## src/rtl/count_ones_sched_pkg.sv

```systemverilog
// Shared types and constants for the count-ones scheduler.
// Holds the FSM state encoding and the per-job watchdog limit.
package count_ones_sched_pkg;

    typedef enum logic [2:0] {
        IDLE,
        START,
        WAIT_CLR,
        WAIT_DONE,
        RESPOND
    } sched_state_t;

    function automatic int timeout_cycles(input int width);
        return width * 5;
    endfunction

endpackage

```

## src/rtl/rr_arbiter.sv

```systemverilog
// Round-robin arbiter: the search starts one past the last granted requester.
// The pointer only advances when a grant is actually taken (en && any req).
module rr_arbiter #(
    parameter int NUM_REQ = 4,
    localparam int IDX_W  = $clog2(NUM_REQ)
) (
    input  logic               clk,
    input  logic               rst_n,
    input  logic [NUM_REQ-1:0] req,
    input  logic               en,
    output logic [NUM_REQ-1:0] grant,
    output logic [IDX_W-1:0]   grant_idx,
    output logic               grant_vld
);

    logic [IDX_W-1:0] last_grant;

    always_comb begin
        int k;
        grant     = '0;
        grant_idx = '0;
        grant_vld = 1'b0;
        k         = 0;
        for (int off = 1; off <= NUM_REQ; off++) begin
            k = int'(last_grant) + off;
            if (k >= NUM_REQ) k = k - NUM_REQ;
            if (!grant_vld && req[k]) begin
                grant_vld = 1'b1;
                grant[k]  = 1'b1;
                grant_idx = IDX_W'(k);
            end
        end
    end

    // Reset to the top index so requester 0 wins the first arbitration.
    always_ff @(posedge clk or negedge rst_n) begin
        if (!rst_n) begin
            last_grant <= IDX_W'(NUM_REQ - 1);
        end else if (en && grant_vld) begin
            last_grant <= grant_idx;
        end
    end

endmodule

```

## src/rtl/count_ones_sched.sv

```systemverilog
// Shares one count-ones core among NUM_REQ requesters with round-robin
// arbitration and a per-job watchdog that returns an error on core hang.
module count_ones_sched
    import count_ones_sched_pkg::*;
#(
    parameter int  NUM_REQ        = 4,
    parameter int  INPUT_WIDTH    = 32,
    parameter int  TIMEOUT_CYCLES = timeout_cycles(INPUT_WIDTH),
    localparam int OUTPUT_WIDTH   = $clog2(INPUT_WIDTH + 1)
) (
    input  logic                                  clk,
    input  logic                                  rst_n,
    input  logic [NUM_REQ-1:0]                    req,
    input  logic [NUM_REQ-1:0][INPUT_WIDTH-1:0]   req_in,
    output logic [NUM_REQ-1:0]                    req_ack,
    output logic [NUM_REQ-1:0]                    resp_valid,
    output logic [OUTPUT_WIDTH-1:0]               resp_out,
    output logic                                  resp_err,
    output logic                                  busy,
    output logic                                  core_go,
    output logic [INPUT_WIDTH-1:0]                core_in,
    input  logic                                  core_done,
    input  logic [OUTPUT_WIDTH-1:0]               core_out
);

    localparam int IDX_W = $clog2(NUM_REQ);
    localparam int WD_W  = $clog2(TIMEOUT_CYCLES + 1);

    sched_state_t          state;
    logic [IDX_W-1:0]      idx;
    logic [NUM_REQ-1:0]    idx_oh;
    logic [INPUT_WIDTH-1:0] operand;
    logic [INPUT_WIDTH-1:0] sel_operand;
    logic [WD_W-1:0]       wd;

    logic [NUM_REQ-1:0]    grant;
    logic [IDX_W-1:0]      grant_idx;
    logic                  grant_vld;

    rr_arbiter #(.NUM_REQ(NUM_REQ)) u_arb (
        .clk       (clk),
        .rst_n     (rst_n),
        .req       (req),
        .en        (state == IDLE),
        .grant     (grant),
        .grant_idx (grant_idx),
        .grant_vld (grant_vld)
    );

    // AND-OR select of the granted operand using the one-hot grant.
    always_comb begin
        sel_operand = '0;
        for (int i = 0; i < NUM_REQ; i++) begin
            sel_operand = sel_operand | (req_in[i] & {INPUT_WIDTH{grant[i]}});
        end
    end

    always_ff @(posedge clk or negedge rst_n) begin
        if (!rst_n) begin
            state    <= IDLE;
            idx      <= '0;
            operand  <= '0;
            wd       <= '0;
            resp_out <= '0;
            resp_err <= 1'b0;
        end else begin
            unique case (state)
                IDLE: begin
                    if (grant_vld) begin
                        idx     <= grant_idx;
                        operand <= sel_operand;
                        state   <= START;
                    end
                end
                START: begin
                    // WAIT_CLR is the first counted watchdog cycle.
                    wd    <= WD_W'(1);
                    state <= WAIT_CLR;
                end
                WAIT_CLR: begin
                    // core_done may still be stale from the previous job here.
                    wd    <= wd + WD_W'(1);
                    state <= WAIT_DONE;
                end
                WAIT_DONE: begin
                    if (core_done) begin
                        resp_out <= core_out;
                        resp_err <= 1'b0;
                        state    <= RESPOND;
                    end else if (wd >= WD_W'(TIMEOUT_CYCLES)) begin
                        resp_out <= '0;
                        resp_err <= 1'b1;
                        state    <= RESPOND;
                    end else begin
                        wd <= wd + WD_W'(1);
                    end
                end
                RESPOND: state <= IDLE;
                default: state <= IDLE;
            endcase
        end
    end

    assign idx_oh     = NUM_REQ'(1) << idx;
    assign busy       = (state != IDLE);
    assign core_go    = (state == START);
    assign core_in    = operand;
    assign req_ack    = (state == START)   ? idx_oh : '0;
    assign resp_valid = (state == RESPOND) ? idx_oh : '0;

endmodule

```

## config.mk

```make
export PLATFORM = ihp-sg13g2
export DESIGN_NAME = count_ones_sched
export DESIGN_NICKNAME = d
export VERILOG_FILES = /design/src/rtl/count_ones_sched_pkg.sv /design/src/rtl/rr_arbiter.sv /design/src/rtl/count_ones_sched.sv
export SDC_FILE = /design/constraint.sdc
export NUM_CORES = 1
export LEC_CHECK = 0
export ABC_AREA = 1
export BUFFER_PORTS_ARGS = -buffer_cell sg13g2_buf_2
export CAP_MARGIN = 10
export CORE_AREA = 22 22 172 115
export DETAILED_ROUTE_END_ITERATION = 16
export DIE_AREA = 0 0 194 137
export MAX_ROUTING_LAYER = Metal4
export PLACE_DENSITY = 0.87
export REMOVE_ABC_BUFFERS = 1
export SLEW_MARGIN = 20
export SYNTH_ARGS = -nofsm -noshare
export SYNTH_HDL_FRONTEND = slang
export SYNTH_SLANG_ARGS = --single-unit
```

## constraint.sdc

```tcl
create_clock -name clk -period 3.61 [get_ports clk]
set_input_delay 0.1805 -clock clk [delete_from_list [all_inputs] [get_ports clk]]
set_output_delay 0.1805 -clock clk [all_outputs]
set_load 0.02 [all_outputs]
```

Word-level counts from Yosys, hierarchy flattened
Index checks and enable logic that the tools add are counted.

Register bits: 54. Latch bits: 0. Bits in writable memories: 0. ROM bits: 0. Bits of input ports: 141. Output and inout port bits: 49. Logic and storage cells: 116. Memories: 0.

Add/subtract/negate cells: 9. Multipliers: 0. Divide/modulo/power cells: 0. $lt $le $gt $ge: 13. Eq/ne operators: 8. Shifts and indexed selects: 1. Muxes and demuxes: 49. Bitwise logic cells: 10. Reduce and logical (&&, ||, !) cells: 19.

Operators by type and width (number): AND 32 bit (4); greater-or-equal comparator 32 x 1 -> 1 bit (second input constant) (4); greater-or-equal comparator 32 x 4 -> 1 bit (second input constant) (4); less-than comparator 32 x 4 -> 1 bit (second input constant) (4); two-way mux 32 bit (4); subtractor 32 x 4 -> 32 bit (second input constant) (4); bitwise OR 32 bit (3); two-way mux 4 bit (6); one-hot mux 8 bit (3 select lines) (1); two-way mux 1 bit (18); two-way mux 8 bit (2); two-way mux 6 bit (2); bitwise OR 4 bit (3); one-hot mux 3 bit (4 select lines) (1); two-way mux 3 bit (3); adder 8 x 1 -> 8 bit (second input constant) (1); binary-select mux 1 bit (select 2 bit) (4); demux 1 bit (select 2 bit) (4); greater-or-equal comparator 8 bit (second input constant) (1); logical AND 1 bit (8); two-way mux 2 bit (4); adder 2 x 2 -> 3 bit (second input constant) (2); == test 3 x 2 -> 1 bit (second input constant) (2); inequality test 2 bit (second input constant) (3); other kinds (12) (17).

Depth between registers and ports, before layout
Depth after elaboration: 20. Gate-level depth with buffers: 15. Depth with buffers taken out: 14.

Modules after synthesis
Synthesis repeated with hierarchy kept, for this count alone.

Cells, all modules: 452. Area, all modules: 6406.6 um2.

By module, submodules not included: count_ones_sched (times used 1, cells each 374, area each 5584.7 um2, seq. area each 2547.4 um2); rr_arbiter (times used 1, cells each 78, area each 821.9 um2, seq. area each 98.0 um2).

Worst setup path before layout
Ideal clock, no wire load.

Path kind: register -> register. Start: register u_arb.last_grant[0]. End: register operand[20], in the netlist core_in[20]. Library setup time: 121 ps. Arrival time: 1221 ps. Setup slack: 2268 ps. Cell stages (with the launch flop): 14. Path buffers: 2. Clock period less this slack: 1342 ps. Path through: dfrbpq_1 buf_16 xor2_1 nand2_2 nand2_2 nor2_2 nand2_2 nor2_1 nor2_2 nand2_2 buf_8 nand2_1 nor2b_2 a21oi_2.

Word-level cells in the longest chain between the ends: 20. Elaborated cells on any way between the ends: 73. Those cells by class: add/sub (8); order compare (12); mux (32); bitwise (10); reduce/logical (11).

RTL lines: start: declaration (line rr_arbiter.sv:16) `logic [IDX_W-1:0] last_grant;`; start signal: assignment (line rr_arbiter.sv:38) `last_grant <= IDX_W'(NUM_REQ - 1);`; start signal: assignment (line rr_arbiter.sv:40) `last_grant <= grant_idx;`; parallel branches: the longest is 20 deep, another holds subtractor 32 x 4 -> 32 bit; end signal: assignment (line count_ones_sched.sv:71) `operand <= sel_operand;`; end: declaration (line count_ones_sched.sv:32) `logic [INPUT_WIDTH-1:0] operand;`.

Several ways; the timed one is not identified. The select of a mux whose other input is x is not followed. A chain may end at the register's enable or synchronous reset.

Worst setup path in the final report
Start: register u_arb.last_grant[0]. End: register operand[11], in the netlist core_in[11].

The elaborated chain is that of the path after synthesis.

==> results_dict.tcl <==
set metrics [dict create \
    cts-htree-levels 3 \
    drc_errors 0 \
    synth_seq_cells 54 \
    synth_cell_types 28 \
    route.metal4.wl_um 692 \
    end_kind "register" \
    vdd_drop_max_uv 8360 \
    finalCritPeriodShare_pct 56.0 \
    dpl.hpwl_mm 17.0 \
    setup_viol 0 \
    crit_buf_inv 5 \
    dieWidth_um 194 \
    synth.top_cells.by_count "160 x nand2_1, 70 x nor2_1, 54 x dfrbpq_1" \
    drt_iter0_drc 301 \
    setup.worst_path.start_class "register" \
    initial_core_util_pct 52.4 \
    status "finished, final reports clean" \
    placementRows 24 \
    syn_area_sq_mm 0.00713 \
    tightest_slew_ns 0.402 \
    grt-ovfl-total 0 \
    io_buffers 189 \
    hold_buffers 0 \
    netlist_instances 535 \
    postRouteAntennaNets 0 \
    taps 0 \
    cts_setup_buffers 0 \
    drv_fanout 0 \
    diodes 0 \
    critPathMaxFanout 8 \
    drt-wirelength-per-cell_um 26.4 \
    finalHoldWorstSlack_ns 0.180 \
    syn_area_per_cell_sq_um 13.3 \
    hp-class "input pin to register" \
    gp_congestion 0.801 \
    cts_resized 0 \
    clock_sinks 54 \
    fill_cells 733 \
    path_cells "buf_1, nand2_1, nand2_1, nor2_2, nand2_1, nand2_1, inv_1, buf_1, buf_1, buf_1, nor2_1, a21oi_2" \
    min_from "core_out[5]" \
    avgViaCountPerCell 5.53 \
    die_y_um 137 \
    crit_slowest_cell "dfrbpq_1" \
    r2r-start "u_arb.last_grant[0]" \
    path_delay_family "buffers and inverters" \
    grt_pass1_vias 4381 \
    cp_data_arrival_time_ns 2.07 \
    cts_buffer_depth 2 \
    cts-buffers-inserted 9 \
    synthFlopType "dfrbpq_1" \
    clkTransAtPathRegs_ns 0.03 \
    antenna_found_initial 0 \
    syn2layout_area_growth_pct 25.2 \
    synth.most_common_cell "nand2_1" \
    routed_wl_mm 19.8 \
    setup_tns_ns 0 \
    maxSlewViolCount 0 \
    p_leak_nw 347 \
    final_cells 751 \
    grt_max_degree 9 \
    dp_cells 740 \
    worst-setup-path-type "register to register" \
    root_buffer "buf_8" \
    grt_usage_pct 13.5 \
    drive_above_1_share_pct 41.7 \
    p_per_area_mw_per_mm2 418 \
    cp.required_ns 3.66 \
    maxSlewHeadroom_pct 84.0 \
    post-route-min-period_ns 2.02 \
    insertion_delay_ns 0.18 \
    yosysSeqAreaShare_pct 37.1 \
    hold_path_depth 3 \
    hold_viol_final 0 \
    power_w 0.00373 \
    rsz0062_at_grt "no" \
    clock.fmax_mhz 495 \
    cts_tree "built" \
    setup_slack_ns 1.59 \
    max_stage_delay_ns 0.28 \
    firstDrtPassIters 4 \
    coreArea_sq_mm 0.0136 \
    via_count 4154 \
    synth_area_leaders "dfrbpq_1 37%, nand2_1 16%, nor2b_2 8.4%" \
    place_worst_setup_slack_ns 1.63 \
    clock_skew_ns 0.00349 \
    grt_pass1_wl_mm 29.6 \
    hold_end "resp_out[5]" \
    yosysTopAreaCell "dfrbpq_1" \
    die-area_sq_mm 0.0266 \
    wl_metal3_mm 9.69 \
    cap_violations 0 \
    yosysWarningCount 1 \
    nets 892 \
    timing.rr.end "core_in[11]" \
    rr_worst_depth 12 \
    drt-metal2-wl_mm 9.44 \
    r2r_slack_ns 1.59 \
    synth_top_area_share_pct 37.1 \
    io_pins 190 \
]
## registers in the layout (all words and copies together) (netlist names)
name,count
state,3
resp_out,6
core_in,32
resp_err,1
wd,8
idx,2
u_arb.last_grant,2
## cell type report
class                   instances  area, sq um  area share [%]
multi-input cells             420         3840            43.0
flip-flops and latches         54         2650            29.7
repair buffers                228         2000            22.4
inverters                      38          214            2.40
clock buffers                   9          212            2.38
clock inverters                 2         10.9           0.122
## cells by family (layout without fill, tap and decap cells)
| family | count (synthesis) | in the layout | synth area share (%) |
|---|---|---|---|
| AND/OR/NAND/NOR | 348 | 348 | 42.0 |
| AO/OA/AOI/OAI | 69 | 69 | 11.3 |
| buffers and inverters | 61 | 277 | 8.99 |
| flip-flops | 54 | 54 | 37.1 |
| XOR/XNOR | 3 | 3 | 0.611 |
## report_power, final
group,total [W],internal (W),switching (W)
combinational,0.00211,0.000746,0.00136
clock,0.000330,0.000185,0.000144
sequential,0.00130,0.00119,0.000105
## tightest hold or removal path: cells and delay by family
family / cells / cell delay, ns
buf+inv: 1 / 0.06
simple gates: 1 / 0.04
compound gates: 1 / 0.04
## worst max path at each step
| stage | startpoint | to | slack (ns) | depth (start not counted) |
|---|---|---|---|---|
| floorplan | u_arb.last_grant[0] | idx[0] | 1.45 | 9 |
| global placement | u_arb.last_grant[0] | core_in[11] | 1.73 | 13 |
| detailed placement | u_arb.last_grant[0] | core_in[11] | 1.63 | 12 |
| CTS | u_arb.last_grant[0] | core_in[11] | 1.62 | 12 |
| global route | u_arb.last_grant[0] | core_in[11] | 1.43 | 12 |
| finish | u_arb.last_grant[0] | core_in[11] | 1.59 | 12 |
## cell usage in the layout (no fill, tap or decap), types with 2 or more instances in the layout
cell type  instances
a21oi_1           22
a21oi_2           32
buf_1             39
buf_2            189
buf_8              9
dfrbpq_1          54
inv_1             38
nand2_1          160
nand2_2           12
nand3_1           11
nand4_1            2
nor2_1            70
nor2_2            20
nor2b_1            7
nor2b_2           47
nor3_1            14
nor3_2             2
o21ai_1           14
xnor2_1            2
## per-stage QoR
stage,utilization (%),cell area [sq um]
after floorplan,-,6700
after global placement,64.0,8700
after detailed placement,64.0,8700
after CTS,65.7,8920
after global routing,65.7,8920
final,65.7,8920
## routing by layer
metal	vias up	share of wire (%)	global-route usage (%)
Metal5	-	0	-
Metal4	0	3.5	0.0165
Metal1	2142	-	-
Metal3	134	49	17.4
Metal2	1878	48	22.1
Power figures use the tool's default switching activity.
